### src/rtl/cmu_pkg.sv
// Shared address-field and encoding definitions for the cache management unit and its cache.
package cmu_pkg;

  localparam int unsigned AddrBits  = 32;
  localparam int unsigned TagBits   = 23;
  localparam int unsigned LineWords = 4;
  localparam int unsigned WordLsb   = 2;

  // u_b_h_w: bit 2 = zero-extend, bits 1:0 = 00 byte / 01 half / 10 word
  localparam logic [2:0] UbhwWord = 3'b010;

  typedef enum logic [2:0] {
    StIdle,
    StLookup,
    StPreBack,
    StBack,
    StFill,
    StWait
  } cmu_state_e;

  function automatic logic [31:0] sat_inc(input logic [31:0] v);
    return (v == 32'hFFFF_FFFF) ? v : v + 32'd1;
  endfunction

endpackage

### src/rtl/cmu_if.sv
// Cache lookup/fill bus between the CMU (master) and the cache array (slave).
interface cmu_if #(
  parameter int unsigned ADDR_BITS = cmu_pkg::AddrBits,
  parameter int unsigned TAG_BITS  = cmu_pkg::TagBits
);
  logic [ADDR_BITS-1:0] cache_addr;
  logic                 cache_load;
  logic                 cache_store;
  logic                 cache_edit;
  logic                 cache_invalid;
  logic [2:0]           cache_u_b_h_w;
  logic [31:0]          cache_din;
  logic                 cache_hit;
  logic                 cache_valid;
  logic                 cache_dirty;
  logic [TAG_BITS-1:0]  cache_tag;
  logic [31:0]          cache_dout;

  modport master (
    output cache_addr, cache_load, cache_store, cache_edit, cache_invalid, cache_u_b_h_w,
           cache_din,
    input  cache_hit, cache_valid, cache_dirty, cache_tag, cache_dout
  );

  modport slave (
    input  cache_addr, cache_load, cache_store, cache_edit, cache_invalid, cache_u_b_h_w,
           cache_din,
    output cache_hit, cache_valid, cache_dirty, cache_tag, cache_dout
  );
endinterface

### src/rtl/cmu.sv
// Cache management unit: serves CPU requests from the cache, writing back a dirty victim
// line and refilling from memory on a miss.
module cmu
  import cmu_pkg::*;
#(
  parameter int unsigned ADDR_BITS  = AddrBits,
  parameter int unsigned TAG_BITS   = TagBits,
  parameter int unsigned LINE_WORDS = LineWords
) (
  input  logic                 clk,
  input  logic                 rst,
  input  logic                 en_r,
  input  logic                 en_w,
  input  logic [ADDR_BITS-1:0] addr_rw,
  input  logic [2:0]           u_b_h_w,
  input  logic [31:0]          data_w,
  output logic [31:0]          data_r,
  output logic                 stall,
  cmu_if.master                cache_io,
  output logic                 mem_cs_o,
  output logic                 mem_we_o,
  output logic [ADDR_BITS-1:0] mem_addr_o,
  output logic [31:0]          mem_data_o,
  input  logic [31:0]          mem_data_i,
  input  logic                 mem_ack_i,
  output logic [31:0]          hit_cnt,
  output logic [31:0]          miss_cnt
);

  localparam int unsigned KBits    = $clog2(LINE_WORDS);
  localparam int unsigned IndexLsb = WordLsb + KBits;
  localparam int unsigned IndexMsb = ADDR_BITS - TAG_BITS - 1;
  localparam logic [KBits-1:0] KMax = KBits'(LINE_WORDS - 1);

  cmu_state_e state_q, state_d;
  logic [KBits-1:0]     k_q, k_d;
  logic [ADDR_BITS-1:0] req_addr_q, req_addr_d;
  logic [2:0]           req_ubhw_q, req_ubhw_d;
  logic [31:0]          req_data_q, req_data_d;
  logic                 req_wr_q, req_wr_d;
  logic                 retry_q, retry_d;
  logic [TAG_BITS-1:0]  victim_tag_q, victim_tag_d;
  logic [31:0]          data_r_q, data_r_d;
  logic [31:0]          hit_q, hit_d;
  logic [31:0]          miss_q, miss_d;

  logic                 req_valid;
  logic [ADDR_BITS-1:0] wb_addr;
  logic [ADDR_BITS-1:0] fill_addr;

  assign req_valid = en_r | en_w;
  assign wb_addr   = {victim_tag_q, req_addr_q[IndexMsb:IndexLsb], k_q, 2'b00};
  assign fill_addr = {req_addr_q[ADDR_BITS-1 -: TAG_BITS], req_addr_q[IndexMsb:IndexLsb], k_q,
                      2'b00};

  always_ff @(posedge clk) begin
    if (!rst) begin
      state_q      <= StIdle;
      k_q          <= '0;
      req_addr_q   <= '0;
      req_ubhw_q   <= '0;
      req_data_q   <= '0;
      req_wr_q     <= 1'b0;
      retry_q      <= 1'b0;
      victim_tag_q <= '0;
      data_r_q     <= '0;
      hit_q        <= '0;
      miss_q       <= '0;
    end else begin
      state_q      <= state_d;
      k_q          <= k_d;
      req_addr_q   <= req_addr_d;
      req_ubhw_q   <= req_ubhw_d;
      req_data_q   <= req_data_d;
      req_wr_q     <= req_wr_d;
      retry_q      <= retry_d;
      victim_tag_q <= victim_tag_d;
      data_r_q     <= data_r_d;
      hit_q        <= hit_d;
      miss_q       <= miss_d;
    end
  end

  always_comb begin
    state_d      = state_q;
    k_d          = k_q;
    req_addr_d   = req_addr_q;
    req_ubhw_d   = req_ubhw_q;
    req_data_d   = req_data_q;
    req_wr_d     = req_wr_q;
    retry_d      = retry_q;
    victim_tag_d = victim_tag_q;
    unique case (state_q)
      StIdle: begin
        if (req_valid) begin
          req_addr_d = addr_rw;
          req_ubhw_d = u_b_h_w;
          req_data_d = data_w;
          req_wr_d   = en_w;
          retry_d    = 1'b0;
          state_d    = StLookup;
        end
      end
      StLookup: begin
        if (cache_io.cache_hit) begin
          state_d = StIdle;
        end else begin
          k_d = '0;
          if (cache_io.cache_valid && cache_io.cache_dirty) begin
            victim_tag_d = cache_io.cache_tag;
            state_d      = StPreBack;
          end else begin
            state_d = StFill;
          end
        end
      end
      StPreBack: state_d = StBack;
      StBack: begin
        if (mem_ack_i) begin
          if (k_q == KMax) begin
            k_d     = '0;
            state_d = StFill;
          end else begin
            k_d     = k_q + KBits'(1);
            state_d = StPreBack;
          end
        end
      end
      StFill: begin
        if (mem_ack_i) begin
          k_d = k_q + KBits'(1);
          if (k_q == KMax) state_d = StWait;
        end
      end
      StWait: begin
        retry_d = 1'b1;
        state_d = StLookup;
      end
      default: state_d = StIdle;
    endcase
  end

  // The re-lookup after a refill is bookkeeping only, so it is not counted.
  always_comb begin
    data_r_d = data_r_q;
    hit_d    = hit_q;
    miss_d   = miss_q;
    if (state_q == StLookup) begin
      if (cache_io.cache_hit && !req_wr_q) data_r_d = cache_io.cache_dout;
      if (!retry_q) begin
        if (cache_io.cache_hit) hit_d = sat_inc(hit_q);
        else                    miss_d = sat_inc(miss_q);
      end
    end
  end

  always_comb begin
    stall                  = 1'b0;
    cache_io.cache_addr    = '0;
    cache_io.cache_load    = 1'b0;
    cache_io.cache_store   = 1'b0;
    cache_io.cache_edit    = 1'b0;
    cache_io.cache_invalid = 1'b0;
    cache_io.cache_u_b_h_w = '0;
    cache_io.cache_din     = '0;
    mem_cs_o               = 1'b0;
    mem_we_o               = 1'b0;
    mem_addr_o             = '0;
    mem_data_o             = '0;
    unique case (state_q)
      StIdle: begin
        if (req_valid) begin
          stall                  = 1'b1;
          cache_io.cache_addr    = addr_rw;
          cache_io.cache_load    = en_r & ~en_w;
          cache_io.cache_edit    = en_w;
          cache_io.cache_u_b_h_w = u_b_h_w;
          cache_io.cache_din     = data_w;
        end
      end
      StLookup: stall = ~cache_io.cache_hit;
      StPreBack: begin
        stall               = 1'b1;
        cache_io.cache_addr = wb_addr;
      end
      StBack: begin
        // Keep addressing the victim word so cache_dout stays put until the ack.
        stall               = 1'b1;
        cache_io.cache_addr = wb_addr;
        mem_cs_o            = 1'b1;
        mem_we_o            = 1'b1;
        mem_addr_o          = wb_addr;
        mem_data_o          = cache_io.cache_dout;
      end
      StFill: begin
        stall      = 1'b1;
        mem_cs_o   = 1'b1;
        mem_addr_o = fill_addr;
        if (mem_ack_i) begin
          cache_io.cache_store   = 1'b1;
          cache_io.cache_addr    = fill_addr;
          cache_io.cache_din     = mem_data_i;
          cache_io.cache_u_b_h_w = UbhwWord;
        end
      end
      StWait: begin
        stall                  = 1'b1;
        cache_io.cache_addr    = req_addr_q;
        cache_io.cache_load    = ~req_wr_q;
        cache_io.cache_edit    = req_wr_q;
        cache_io.cache_u_b_h_w = req_ubhw_q;
        cache_io.cache_din     = req_data_q;
      end
      default: stall = 1'b0;
    endcase
  end

  assign data_r   = data_r_q;
  assign hit_cnt  = hit_q;
  assign miss_cnt = miss_q;

endmodule
### src/flat_wrapper.sv
// flat-port wrapper written by rule: the top's interface ports become plain ports
module cmu_flat import cmu_pkg::*;
#(
  parameter int unsigned ADDR_BITS  = AddrBits,
  parameter int unsigned TAG_BITS   = TagBits,
  parameter int unsigned LINE_WORDS = LineWords
)
  (clk, rst, en_r, en_w, addr_rw, u_b_h_w, data_w, data_r, stall, mem_cs_o, mem_we_o, mem_addr_o, mem_data_o, mem_data_i, mem_ack_i, hit_cnt, miss_cnt, cache_io_cache_addr, cache_io_cache_load, cache_io_cache_store, cache_io_cache_edit, cache_io_cache_invalid, cache_io_cache_u_b_h_w, cache_io_cache_din, cache_io_cache_hit, cache_io_cache_valid, cache_io_cache_dirty, cache_io_cache_tag, cache_io_cache_dout);
  cmu_if #(.ADDR_BITS(ADDR_BITS), .TAG_BITS(TAG_BITS)) cache_io_i ();
  input  logic clk;
  input  logic rst;
  input  logic en_r;
  input  logic en_w;
  input  logic [ADDR_BITS-1:0] addr_rw;
  input  logic [2:0] u_b_h_w;
  input  logic [31:0] data_w;
  output logic [31:0] data_r;
  output logic stall;
  output logic mem_cs_o;
  output logic mem_we_o;
  output logic [ADDR_BITS-1:0] mem_addr_o;
  output logic [31:0] mem_data_o;
  input  logic [31:0] mem_data_i;
  input  logic mem_ack_i;
  output logic [31:0] hit_cnt;
  output logic [31:0] miss_cnt;
  output wire logic [$bits(cache_io_i.cache_addr)-1:0] cache_io_cache_addr;
  output wire logic [$bits(cache_io_i.cache_load)-1:0] cache_io_cache_load;
  output wire logic [$bits(cache_io_i.cache_store)-1:0] cache_io_cache_store;
  output wire logic [$bits(cache_io_i.cache_edit)-1:0] cache_io_cache_edit;
  output wire logic [$bits(cache_io_i.cache_invalid)-1:0] cache_io_cache_invalid;
  output wire logic [$bits(cache_io_i.cache_u_b_h_w)-1:0] cache_io_cache_u_b_h_w;
  output wire logic [$bits(cache_io_i.cache_din)-1:0] cache_io_cache_din;
  input wire logic [$bits(cache_io_i.cache_hit)-1:0] cache_io_cache_hit;
  input wire logic [$bits(cache_io_i.cache_valid)-1:0] cache_io_cache_valid;
  input wire logic [$bits(cache_io_i.cache_dirty)-1:0] cache_io_cache_dirty;
  input wire logic [$bits(cache_io_i.cache_tag)-1:0] cache_io_cache_tag;
  input wire logic [$bits(cache_io_i.cache_dout)-1:0] cache_io_cache_dout;
  assign cache_io_cache_addr = cache_io_i.cache_addr;
  assign cache_io_cache_load = cache_io_i.cache_load;
  assign cache_io_cache_store = cache_io_i.cache_store;
  assign cache_io_cache_edit = cache_io_i.cache_edit;
  assign cache_io_cache_invalid = cache_io_i.cache_invalid;
  assign cache_io_cache_u_b_h_w = cache_io_i.cache_u_b_h_w;
  assign cache_io_cache_din = cache_io_i.cache_din;
  assign cache_io_i.cache_hit = cache_io_cache_hit;
  assign cache_io_i.cache_valid = cache_io_cache_valid;
  assign cache_io_i.cache_dirty = cache_io_cache_dirty;
  assign cache_io_i.cache_tag = cache_io_cache_tag;
  assign cache_io_i.cache_dout = cache_io_cache_dout;
  cmu #(.ADDR_BITS(ADDR_BITS), .TAG_BITS(TAG_BITS), .LINE_WORDS(LINE_WORDS)) u_core (.clk(clk), .rst(rst), .en_r(en_r), .en_w(en_w), .addr_rw(addr_rw), .u_b_h_w(u_b_h_w), .data_w(data_w), .data_r(data_r), .stall(stall), .cache_io(cache_io_i), .mem_cs_o(mem_cs_o), .mem_we_o(mem_we_o), .mem_addr_o(mem_addr_o), .mem_data_o(mem_data_o), .mem_data_i(mem_data_i), .mem_ack_i(mem_ack_i), .hit_cnt(hit_cnt), .miss_cnt(miss_cnt));
endmodule
### config.mk
export PLATFORM = asap7
export DESIGN_NAME = cmu_flat
export DESIGN_NICKNAME = d
export VERILOG_FILES = /design/src/rtl/cmu_pkg.sv /design/src/rtl/cmu_if.sv /design/src/rtl/cmu.sv /design/src/flat_wrapper.sv
export SDC_FILE = /design/constraint.sdc
export NUM_CORES = 1
export LEC_CHECK = 0
export ABC_AREA = 1
export BUFFER_PORTS_ARGS = -buffer_cell BUFx4_ASAP7_75t_R
export CAP_MARGIN = 15
export CORE_ASPECT_RATIO = 1.4
export CORE_MARGIN = 1.2
export CORE_UTILIZATION = 35
export CORNER = TC
export CTS_BUF_LIST = BUFx8_ASAP7_75t_R
export CTS_CLUSTER_DIAMETER = 25
export DETAILED_ROUTE_END_ITERATION = 10
export HOLD_SLACK_MARGIN = 5.0
export MAX_ROUTING_LAYER = M5
export PLACE_DENSITY = 0.59
export SYNTH_ARGS = -nofsm -noshare
export SYNTH_HDL_FRONTEND = slang
export SYNTH_SLANG_ARGS = --single-unit
### constraint.sdc
# times in ps, capacitances in fF
create_clock -name clk -period 368 [get_ports clk]
set_input_delay 73.6 -clock clk [delete_from_list [all_inputs] [get_ports clk]]
set_output_delay 73.6 -clock clk [all_outputs]
set_load 0.5 [all_outputs]
==> results of run 1 <==
-- worst max-delay path: stages, from the launching register on --
cell and delay [ps]:
DFFHQNx1_ASAP7_75t_R 62, AND3x1_ASAP7_75t_R 27, INVx2_ASAP7_75t_R 14, NOR2x2_ASAP7_75t_R 19
BUFx12f_ASAP7_75t_R 26, BUFx6f_ASAP7_75t_R 24, AND2x2_ASAP7_75t_R 20, AO221x1_ASAP7_75t_R 31
BUFx4_ASAP7_75t_R 26
-- power by group --
part	internal (mW)	total (mW)	leakage (nW)	switching (mW)
Sequential	0.782	0.842	42.8	0.0607
Clock	0.199	0.436	5.90	0.237
Combinational	0.644	1.17	197	0.523
Total	1.62	2.45	246	0.821
-- state kept, by name, indices dropped and copies added (netlist names) --
name                 flops
u_core.retry_q           1
u_core.victim_tag_q     23
u_core.miss_cnt         32
u_core.data_r           32
u_core.req_addr_q       32
u_core.req_wr_q          1
u_core.req_ubhw_q        3
u_core.state_q           3
u_core.req_data_q       32
u_core.hit_cnt          32
u_core.k_q               2
-- Yosys cell counts, drive strengths merged --
| cell type | count |
|---|---|
| OA211 | 33 |
| TIELO | 1 |
| INV | 216 |
| OR4 | 35 |
| NAND2 | 139 |
| AO221 | 58 |
| DFFHQN | 193 |
| OR2 | 4 |
| AO21 | 21 |
| AND3 | 46 |
| OA21 | 120 |
| AND4 | 3 |
| XOR2 | 23 |
| OAI21 | 54 |
| AOI21 | 71 |
| AOI221 | 1 |
| NOR2 | 209 |
| OR3 | 7 |
| BUF | 93 |
| NOR3 | 12 |
| AO32 | 23 |
| AND2 | 77 |
| NAND3 | 13 |
| AOI211 | 4 |
-- placed cells by master (no fill, tap or decap), drive strengths merged, types with 4 or more instances in the layout --
master,count
AND2,77
AND3,46
AO21,21
AO221,58
AO32,23
AOI21,71
AOI211,4
BUF,519
DFFHQN,193
INV,226
NAND2,139
NAND3,13
NOR2,209
NOR3,12
OA21,120
OA211,33
OAI21,54
OR2,4
OR3,7
OR4,35
XOR2,23
-- per-stage QoR --
step / instance area (um^2) / utilization / setup WS (ps) / hold WS, ps
5_1_grt: 236 / 0.487 / -44.7 / 34.1
2_1_floorplan: 172 / - / 44.2 / 56.1
6_report: 236 / 0.487 / -29.3 / 41.1
3_3_place_gp: 216 / 0.447 / 5.89 / 61.9
3_5_place_dp: 216 / 0.447 / 1.30 / 61.2
4_1_cts: 230 / 0.475 / -39.3 / 31.8
-- worst paths after layout --
check                                          from               endpoint  slack (ps)
worst max-delay path              u_core.state_q[2]  cache_io_cache_din[9]         -29
worst max register to register    u_core.state_q[0]     u_core.miss_cnt[0]          15
worst min-delay path                     addr_rw[1]   u_core.req_addr_q[1]          41
worst min register to register  u_core.miss_cnt[31]    u_core.miss_cnt[31]          61
-- layer usage --
metal / up-vias / part of all wire
M6: 0 / 0
M7: - / 0
M2: 7717 / 0.36
M3: 845 / 0.48
M4: 215 / 0.11
M1: 5656 / -
M5: 0 / 0.043
-- cells by family after synthesis --
kind of cell	after synthesis	share of synthesized area
other	1	0.000254
buffers and inverters	309	0.0963
DFF	193	0.327
AOI/OAI and AO/OA	385	0.259
xor gates and xnor gates	23	0.0215
and+or+nand+nor	545	0.296
-- what timing repair did --
action,4_1_cts,5_1_grt
pin swaps,33,19
endpoints found under the hold margin,0,0
gates cloned,14,8
hold buffers,0,0
endpoints found under the setup margin,134,141
setup buffers,18,13
resized for setup,144,123
-- area by class of cell --
type                    count  area, um^2
repair buffers            499        56.5
inverters                 216        9.65
well taps                 192        5.60
fillers                  2586         248
multi-input cells         953         103
clock inverters            12        1.41
tie cells                   3       0.131
clock buffers              20        3.50
flip-flops and latches    193        56.3
==> impl_metrics.sql, run 1 <==
INSERT INTO impl_metrics (metric_group, metric, value, unit) VALUES
('clock_tree', 'clock_tree.root_cell', 'BUFx8_ASAP7_75t_R', ''),
('logic_synthesis', 'ys_ff_latch', '193', ''),
('global_routing', 'overflow', '0', ''),
('drt', 'vias_per_cell', '6.91', ''),
('global_routing', 'grtUsagem3', '0.209', ''),
('logic_synthesis', 'synth_area_per_cell', '0.118', 'um^2'),
('timing', 'fin_tns_setup', '-1563', 'ps'),
('floorplan', 'rows', '96', ''),
('power', 'power_per_cell_area', '10400', 'mW/mm^2'),
('placed_design', 'placedCellCount', '2005', ''),
('logic_synthesis', 'synth.lib_cells_used.distinct', '31', ''),
('clock_tree', 'clkLatencyLatePin', '68', 'ps'),
('worst_hold_path', 'hold_crit_depth', '3', ''),
('timing', 'final_max_slew_viol_count', '0', ''),
('cells_and_area', 'layout-area-overhead-vs-synth', '37.2', '%'),
('timing', 'period_minus_slack', '397', 'ps'),
('timing', 'final_setup_skew', '5.59', 'ps'),
('critical_path', 'critPathArrivalTime', '324', 'ps'),
('clock_tree', 'cts_tree', 'built', ''),
('drt', 'wl_m4', '623', 'um'),
('placed_design', 'finalWeightedCongestion', '0.607', ''),
('clock_tree', 'clock_tree.htree_level_count', '4', ''),
('global_routing', 'grtUsagem2', '0.210', ''),
('floorplan', 'floorplan.core_area', '484', 'um^2'),
('global_routing', 'grt_start_max_net_pins', '68', ''),
('logic_synthesis', 'synthDominantAreaCellType', 'DFFHQNx1_ASAP7_75t_R', ''),
('logic_synthesis', 'cell_types_occupying_the_most_area_after_synthesis', 'DFFHQNx1_ASAP7_75t_R, NOR2x1_ASAP7_75t_R, OA21x2_ASAP7_75t_R', ''),
('drt', 'detailedRoute.firstPassIterationCount', '4', ''),
('placed_design', 'place.detailed.hpwl', '3990', 'um'),
('timing', 'slew-limit-headroom', '0.579', ''),
('global_routing', 'grt_most_used_layer', 'M2', ''),
('floorplan', 'ioPinCount', '396', ''),
('power', 'power_leakage', '246', 'nW'),
('placed_design', 'io_buffer_count', '392', ''),
('worst_hold_path', 'min-delay-path-class', 'input pin to flop', ''),
('cells_and_area', 'final_cell_count_no_fill', '2088', ''),
('power', 'total_power', '2.45', 'mW'),
('critical_path', 'end_kind', 'output pin', ''),
('floorplan', 'die_y', '28.6', 'um'),
('drt', 'route.antenna.remaining_nets', '0', ''),
('status', 'violations', 'negative setup slack', ''),
('drt', 'drc_errors', '0', ''),
('global_routing', 'grt_pass1_vias', '13500', ''),
('drt', 'via_count', '14400', ''),
('drt', 'routed-wl-m3', '2640', 'um'),
('run', 'max_cap_violations', '0', ''),
('timing', 'final-hold-violation-count', '0', ''),
('drt', 'drtIter0Drc', '231', ''),
('timing', 'fin_ws', '-29.3', 'ps'),
('critical_path', 'crit_type', 'flop to output pin', ''),
('clock_tree', 'tritoncts.num_buffers', '17', ''),
('critical_path', 'ff2ff_path_depth', '11', ''),
('power', 'vdd_drop_max', '3.55', 'mV'),
('drt', 'routed_wire_length_per_instance', '2.61', 'um'),
('floorplan', 'starting_density', '0.355', ''),
('critical_path', 'start_kind', 'flop', ''),
('global_routing', 'globalRouteTotalUtil', '0.135', ''),
('floorplan', 'floorplan.die.width', '21.1', 'um'),
('clock_tree', 'cts.sink_count', '193', ''),
('timing', 'final_report_setup_violation_count', '81', ''),
('global_routing', 'grt_first_pass_wirelength', '7860', 'um'),
('logic_synthesis', 'number_of_warnings_reported_in_the_yosys_synthesis_log', '1', ''),
('timing', 'post-route-period-util', '1.08', ''),
('timing', 'fmaxAchievable', '2.52', 'GHz'),
('clock_tree', 'max-clock-path-buffers', '2', ''),
('timing', 'timing_worst_slew_pin_value', '135', 'ps'),
('logic_synthesis', 'synthesis.area', '172', 'um^2'),
('cells_and_area', 'fraction_of_layout_cells_with_a_size_suffix_above_1', '0.437', ''),
('cells_and_area', 'antennaDiodeCount', '0', ''),
('global_routing', 'globalRoutem4Util', '0.0543', ''),
('drt', 'wl_m2', '1960', 'um'),
('drt', 'route.final.wire_length', '5450', 'um'),
('logic_synthesis', 'synth.yosys.seq_area_share', '0.327', ''),
('clock_tree', 'clock_pin_slew_of_the_registers_on_the_worst_case_setup_and_hold_paths', '20', 'ps'),
('status', 'status', 'complete, but fails checks', ''),
('floorplan', 'die_area', '605', 'um^2'),
('timing', 'grt_setup_unrepaired', 'true', ''),
('logic_synthesis', 'synth_instances', '1456', ''),
('cells_and_area', 'nNetsFinal', '2045', ''),
('logic_synthesis', 'synth_largest_type_area_fraction', '0.327', ''),
('critical_path', 'critPathMaxFanout', '6', ''),
('critical_path', 'worstPathRequired', '294', 'ps');
No activity file was read; power rests on OpenSTA's default activity.
==> run 2: changes to the inputs <==
Settings changed: CTS_BUF_LIST BUFx8_ASAP7_75t_R to BUFx2_ASAP7_75t_R BUFx4_ASAP7_75t_R BUFx8_ASAP7_75t_R.
==> run 2 against run 1 <==
The flow still finishes with violations (negative setup slack). Largest cell class unchanged. Register-to-register slack hardly changed. Die area stayed put. Hold slack hardly changed. Count of clock-buffer cells in the layout is 2 higher. Highest routed layer unchanged. First-iteration DRC count decreased by 6.5%. Clock power increased by 0.9%. Flip-flop and latch count did not move.
==> impl_metrics.sql, run 2 (synthesis results as in run 1) <==
INSERT INTO impl_metrics (metric_group, metric, value, unit) VALUES
('status', 'status', 'complete, but fails checks', ''),
('status', 'violations', 'negative setup slack', ''),
('global_routing', 'overflow', '0', ''),
('timing', 'final_max_slew_viol_count', '0', ''),
('power', 'power_leakage', '246', 'nW'),
('floorplan', 'die_y', '28.6', 'um'),
('timing', 'timing_worst_slew_pin_value', '135', 'ps'),
('global_routing', 'grt_start_max_net_pins', '68', ''),
('run', 'max_cap_violations', '0', ''),
('floorplan', 'floorplan.core_area', '484', 'um^2'),
('clock_tree', 'clock_tree.htree_level_count', '4', ''),
('floorplan', 'die_area', '605', 'um^2'),
('timing', 'post-route-period-util', '1.08', ''),
('drt', 'detailedRoute.firstPassIterationCount', '4', ''),
('power', 'p_clk_frac', '0.180', ''),
('worst_hold_path', 'min-delay-path-class', 'input pin to flop', ''),
('timing', 'period_minus_slack', '397', 'ps'),
('critical_path', 'end_kind', 'output pin', ''),
('power', 'pwr-share-seq', '0.344', ''),
('global_routing', 'grt_first_pass_wirelength', '7870', 'um'),
('critical_path', 'critPathMaxFanout', '7', ''),
('drt', 'vias_per_cell', '6.91', ''),
('floorplan', 'rows', '96', ''),
('clock_tree', 'tritoncts.num_buffers', '17', ''),
('cells_and_area', 'antennaDiodeCount', '0', ''),
('placed_design', 'place.detailed.hpwl', '3990', 'um'),
('timing', 'fin_ws', '-29.3', 'ps'),
('timing', 'final_setup_skew', '5.75', 'ps'),
('cells_and_area', 'final_cell_count_no_fill', '2088', ''),
('critical_path', 'worstPathRequired', '294', 'ps'),
('cells_and_area', 'most_frequent_cells_in_the_layout', 'BUFx4_ASAP7_75t_R, INVx1_ASAP7_75t_R, DFFHQNx1_ASAP7_75t_R', ''),
('power', 'cell_internal_power', '1.63', 'mW'),
('clock_tree', 'max-clock-path-buffers', '2', ''),
('power', 'switching_share', '0.335', ''),
('timing', 'grt_setup_unrepaired', 'true', ''),
('clock_tree', 'cts_tree', 'built', ''),
('critical_path', 'start_kind', 'flop', ''),
('drt', 'route.antenna.remaining_nets', '0', ''),
('placed_design', 'io_buffer_count', '392', ''),
('clock_tree', 'clock_tree.root_cell', 'BUFx8_ASAP7_75t_R', ''),
('drt', 'route.final.wire_length', '5450', 'um'),
('floorplan', 'ioPinCount', '396', ''),
('drt', 'drc_errors', '0', ''),
('timing', 'slew-limit-headroom', '0.579', ''),
('timing', 'fmaxAchievable', '2.52', 'GHz'),
('timing', 'fin_tns_setup', '-1622', 'ps'),
('clock_tree', 'clkLatencyLatePin', '68', 'ps'),
('power', 'pwr-share-comb', '0.477', ''),
('power', 'vdd_drop_max', '3.55', 'mV'),
('critical_path', 'critPathArrivalTime', '324', 'ps'),
('global_routing', 'globalRouteTotalUtil', '0.136', ''),
('cells_and_area', 'nNetsFinal', '2045', ''),
('clock_tree', 'cts.sink_count', '193', ''),
('drt', 'drtIter0Drc', '216', ''),
('placed_design', 'place_ws', '1.30', 'ps'),
('cells_and_area', 'mostFrequentLayoutCell', 'BUFx4_ASAP7_75t_R', ''),
('drt', 'via_count', '14400', ''),
('timing', 'final_report_setup_violation_count', '83', ''),
('power', 'p_switching', '822', 'uW'),
('critical_path', 'crit_type', 'flop to output pin', ''),
('cells_and_area', 'fraction_of_layout_cells_with_a_size_suffix_above_1', '0.438', ''),
('placed_design', 'finalWeightedCongestion', '0.607', ''),
('critical_path', 'regToRegSetupSlack', '14', 'ps'),
('floorplan', 'starting_density', '0.355', ''),
('placed_design', 'placedCellCount', '2005', ''),
('cells_and_area', 'layout-area-overhead-vs-synth', '37.2', '%'),
('timing', 'final-hold-violation-count', '0', ''),
('clock_tree', 'clock_pin_slew_of_the_registers_on_the_worst_case_setup_and_hold_paths', '20', 'ps'),
('global_routing', 'grt_pass1_vias', '13500', ''),
('drt', 'routed_wire_length_per_instance', '2.61', 'um'),
('clock_tree', 'cts-hold-fix-buffers', '0', ''),
('floorplan', 'floorplan.die.width', '21.1', 'um'),
('power', 'power_per_cell_area', '10400', 'mW/mm^2');
-- run 2: path summary, 6_finish.rpt --
path,startpoint,end,cells after the start
worst max-delay path,u_core.state_q[2],cache_io_cache_din[23],8
worst max register to register,u_core.state_q[0],u_core.miss_cnt[0],11
worst min-delay path,addr_rw[1],u_core.req_addr_q[1],3
worst min register to register,u_core.miss_cnt[31],u_core.miss_cnt[31],1
-- run 2: worst max-delay path: stages (launching register included) --
cell                  delay, ps
DFFHQNx1_ASAP7_75t_R         63
AND3x1_ASAP7_75t_R           27
INVx2_ASAP7_75t_R            14
NOR2x2_ASAP7_75t_R           19
BUFx12f_ASAP7_75t_R          26
BUFx6f_ASAP7_75t_R           24
AND2x2_ASAP7_75t_R           21
AO221x1_ASAP7_75t_R          30
BUFx4_ASAP7_75t_R            26
-- run 2: per-layer routing --
layer,vias up,wire length (um),global-route usage
M7,-,0,-
M6,0,0,-
M5,0,230,0.0354
M4,207,625,0.0543
M3,842,2630,0.209
M2,7723,1970,0.211
M1,5656,-,-
-- run 2: area by class of cell --
class | count | area [um^2]
Clock buffer | 22 | 3.65
Tap cell | 192 | 5.60
Sequential cell | 193 | 56.3
Tie cell | 3 | 0.131
Fill cell | 2588 | 248
Clock inverter | 10 | 1.33
Multi-Input combinational cell | 953 | 103
Inverter | 216 | 9.65
Timing Repair Buffer | 499 | 56.5
-- run 2: repair_timing --
item                                    CTS  global route
pin swaps                                33            19
gates cloned                             14             8
setup buffers                            18            13
resized for setup                       144           123
endpoints found under the setup margin  134           141
-- run 2: through the flow --
stage	power, mW	util	area, um^2	hold WS [ps]
after global routing	2.53	0.488	236	34.1
after CTS	2.37	0.475	230	31.8
final	2.45	0.488	236	41.1
after global placement	1.79	0.447	216	61.9
after floorplan	1.44	-	172	56.1
after detailed placement	1.79	0.447	216	61.2
-- run 2: power by group through the flow --
stage / logic, mW / registers, mW / clock network (mW)
2_1_floorplan: 0.577 / 0.863 / 0
3_5_place_dp: 0.923 / 0.867 / 0
5_1_grt: 1.22 / 0.847 / 0.468
4_1_cts: 1.07 / 0.842 / 0.448
6_report: 1.17 / 0.842 / 0.440
3_3_place_gp: 0.922 / 0.867 / 0
==> run 3: changes to the inputs <==
==> constraint.sdc (replaced) <==
# times in ps, capacitances in fF
create_clock -name clk -period 368 [get_ports clk]
set_input_delay 18.4 -clock clk [delete_from_list [all_inputs] [get_ports clk]]
set_output_delay 18.4 -clock clk [all_outputs]
set_load 0.5 [all_outputs]
==> run 3 against run 2 <==
Critical path depth did not move. The flow now finishes without violations. Combinational power fell by 16%. Via count rose by 1.8%. Register-to-register slack improved by 3 ps. First-iteration DRC count rose by 16%. Power fell by 8.5%. Maximum frequency rose by 11%. Routed wire length fell by 4.3%. Flip-flop and latch count did not move. Count of clock-buffer cells in the layout fell by 2. Final area fell by 1.7%. Sequential power barely moved. Highest routed layer unchanged. Largest cell class unchanged.
==> impl_metrics.sql, run 3 (synthesis results as in run 1) <==
INSERT INTO impl_metrics (metric_group, metric, value, unit) VALUES
('critical_path', 'critPathMaxFanout', '23', ''),
('critical_path', 'crit_type', 'flop to output pin', ''),
('drt', 'wl_m2', '1920', 'um'),
('timing', 'final-hold-violation-count', '0', ''),
('floorplan', 'ioPinCount', '396', ''),
('cells_and_area', 'area.sequential', '56.3', 'um^2'),
('timing', 'slew-limit-headroom', '0.411', ''),
('floorplan', 'floorplan.die.width', '21.1', 'um'),
('worst_hold_path', 'hold_crit_depth', '3', ''),
('placed_design', 'io_buffer_count', '392', ''),
('clock_tree', 'max-clock-path-buffers', '2', ''),
('critical_path', 'rr_startpoint', 'u_core.hit_cnt[1]', ''),
('placed_design', 'finalWeightedCongestion', '0.587', ''),
('worst_hold_path', 'min-delay-path-class', 'input pin to flop', ''),
('timing', 'timing_worst_slew_pin_value', '188', 'ps'),
('critical_path', 'critPathMaxStageDelay', '70', 'ps'),
('floorplan', 'rows', '96', ''),
('timing', 'period_minus_slack', '358', 'ps'),
('global_routing', 'globalRouteTotalUtil', '0.131', ''),
('power', 'power_per_cell_area', '9660', 'mW/mm^2'),
('placed_design', 'place.detailed.hpwl', '3950', 'um'),
('global_routing', 'grt_pass1_vias', '13900', ''),
('worst_hold_path', 'min_to', 'u_core.data_r[12]', ''),
('cells_and_area', 'antennaDiodeCount', '0', ''),
('global_routing', 'overflow', '0', ''),
('drt', 'drtIter0Drc', '251', ''),
('drt', 'routed_wire_length_per_instance', '2.41', 'um'),
('cells_and_area', 'final_core_utilization', '0.479', ''),
('critical_path', 'end_kind', 'output pin', ''),
('power', 'p_switching', '756', 'uW'),
('clock_tree', 'clock_tree.htree_level_count', '4', ''),
('clock_tree', 'clock_pin_slew_of_the_registers_on_the_worst_case_setup_and_hold_paths', '20', 'ps'),
('timing', 'final_report_setup_violation_count', '0', ''),
('timing', 'final_max_slew_viol_count', '0', ''),
('global_routing', 'grt_start_max_net_pins', '57', ''),
('power', 'pwr-share-comb', '0.436', ''),
('drt', 'via_count', '14700', ''),
('cells_and_area', 'multi_input_area', '99.8', 'um^2'),
('drt', 'vias_per_cell', '6.78', ''),
('critical_path', 'worstPathRequired', '350', 'ps'),
('timing', 'grt_setup_unrepaired', 'true', ''),
('cells_and_area', 'most_frequent_cells_in_the_layout', 'BUFx4_ASAP7_75t_R, INVx1_ASAP7_75t_R, NOR2x1_ASAP7_75t_R', ''),
('power', 'pwr-share-seq', '0.375', ''),
('run', 'max_cap_violations', '0', ''),
('critical_path', 'critical_path.n_buffers_inverters', '4', ''),
('worst_hold_path', 'worstHoldStart', 'cache_io_cache_dout[12]', ''),
('clock_tree', 'tritoncts.num_buffers', '17', ''),
('critical_path', 'critPathArrivalTime', '340', 'ps'),
('timing', 'fin_tns_setup', '0', 'ps'),
('drt', 'route.antenna.remaining_nets', '0', ''),
('power', 'p_clk_frac', '0.189', ''),
('timing', 'post-route-period-util', '0.974', ''),
('power', 'cell_internal_power', '1.48', 'mW'),
('power', 'switching_share', '0.337', ''),
('timing', 'fmaxAchievable', '2.79', 'GHz'),
('floorplan', 'die_y', '28.6', 'um'),
('clock_tree', 'cts.sink_count', '193', ''),
('cells_and_area', 'number_of_filler_instances_in_the_final_layout', '2570', ''),
('critical_path', 'r2r_end', 'u_core.hit_cnt[18]', ''),
('status', 'status', 'finished, final reports clean', ''),
('clock_tree', 'cts_tree', 'built', ''),
('critical_path', 'cell_chain_of_the_critical_path', 'AND3x2, INVx2, NOR2x2, BUFx3, BUFx12f, AND2x2, AO221x1, BUFx4', ''),
('global_routing', 'grt_first_pass_wirelength', '7760', 'um'),
('critical_path', 'regToRegSetupSlack', '17', 'ps'),
('cells_and_area', 'mostFrequentLayoutCell', 'BUFx4_ASAP7_75t_R', ''),
('cells_and_area', 'nNetsFinal', '2126', ''),
('timing', 'final_setup_skew', '5.56', 'ps'),
('floorplan', 'starting_density', '0.355', ''),
('critical_path', 'start_kind', 'flop', ''),
('power', 'vdd_drop_max', '3.81', 'mV'),
('cells_and_area', 'fraction_of_layout_cells_with_a_size_suffix_above_1', '0.453', ''),
('power', 'power_leakage', '228', 'nW'),
('clock_tree', 'clkLatencyLatePin', '68', 'ps'),
('drt', 'routed-wl-m3', '2520', 'um'),
('drt', 'detailedRoute.firstPassIterationCount', '4', ''),
('drt', 'route.final.wire_length', '5220', 'um'),
('critical_path', 'cpMaxStageDelayCell', 'DFFHQNx2_ASAP7_75t_R', ''),
('floorplan', 'die_area', '605', 'um^2'),
('drt', 'wl_m4', '560', 'um'),
('cells_and_area', 'layout-area-overhead-vs-synth', '34.9', '%'),
('drt', 'drc_errors', '0', ''),
('critical_path', 'ff2ff_path_depth', '9', ''),
('clock_tree', 'clock_tree.root_cell', 'BUFx8_ASAP7_75t_R', ''),
('critical_path', 'cpLargestDelayFamily', 'buffers and inverters', ''),
('floorplan', 'floorplan.core_area', '484', 'um^2');
run 3: worst max path at each step:
stage | from | to | slack (ps) | depth (start not counted)
2_1_floorplan | u_core.hit_cnt[4] | u_core.hit_cnt[18] | 44 | 9
3_3_place_gp | u_core.state_q[0] | u_core.miss_cnt[0] | 29 | 8
3_5_place_dp | u_core.state_q[0] | u_core.miss_cnt[0] | 24 | 8
4_1_cts | u_core.state_q[1] | cache_io_cache_din[21] | -4 | 7
5_1_grt | u_core.state_q[1] | cache_io_cache_addr[31] | -3 | 8
6_report | u_core.state_q[1] | cache_io_cache_addr[31] | 10 | 8
run 3: metal layers:
metal	vias up	part of all wire	global-route usage
M7	-	0	-
M6	0	0	-
M5	0	0.042	0.0337
M4	196	0.11	0.0492
M3	837	0.48	0.203
M2	7841	0.37	0.206
M1	5820	-	-
run 3: final cells by class:
class | instances | share of cell area
well taps | 192 | 0.0241
tie cells | 3 | 0.000566
clock buffers | 20 | 0.0142
inverters | 216 | 0.0413
clock inverters | 11 | 0.00610
flip-flops and latches | 193 | 0.243
repair buffers | 580 | 0.241
multi-input cells | 953 | 0.430
run 3: tightest hold or removal path, delay by kind of cell:
kind                   cells  cell delay (ps)
AOI/OAI and AO/OA          1               22
buffers and inverters      1               21
and+or+nand+nor            1               15
run 3: power groups by stage:
stage	registers, mW	clock network [mW]	logic [mW]
after floorplan	0.863	0	0.577
after global placement	0.869	0	0.892
after detailed placement	0.869	0	0.893
after CTS	0.842	0.430	0.943
after global routing	0.845	0.448	1.03
final	0.840	0.423	0.978
run 3: through the flow:
stage                     instances  power, mW  hold slack [ps]  instance area [um^2]  setup WS [ps]
after floorplan                1458       1.44             33.2                   172           44.2
after global placement         1988       1.76             59.4                   215           29.1
after detailed placement       1988       1.76             60.5                   215           23.6
after CTS                      2159       2.22             5.03                   230          -3.62
after global routing           2168       2.32             5.47                   232          -2.91
final                          2168       2.24             11.3                   232           9.56
run 3: what timing repair did:
item                                    4_1_cts  5_1_grt
pin swaps                                     1        2
setup buffers                                 7        6
resized for setup                            12       21
endpoints found under the setup margin      119       80
cloned                                        0        2
hold buffers                                133        1
hold endpoints to repair                    120        1
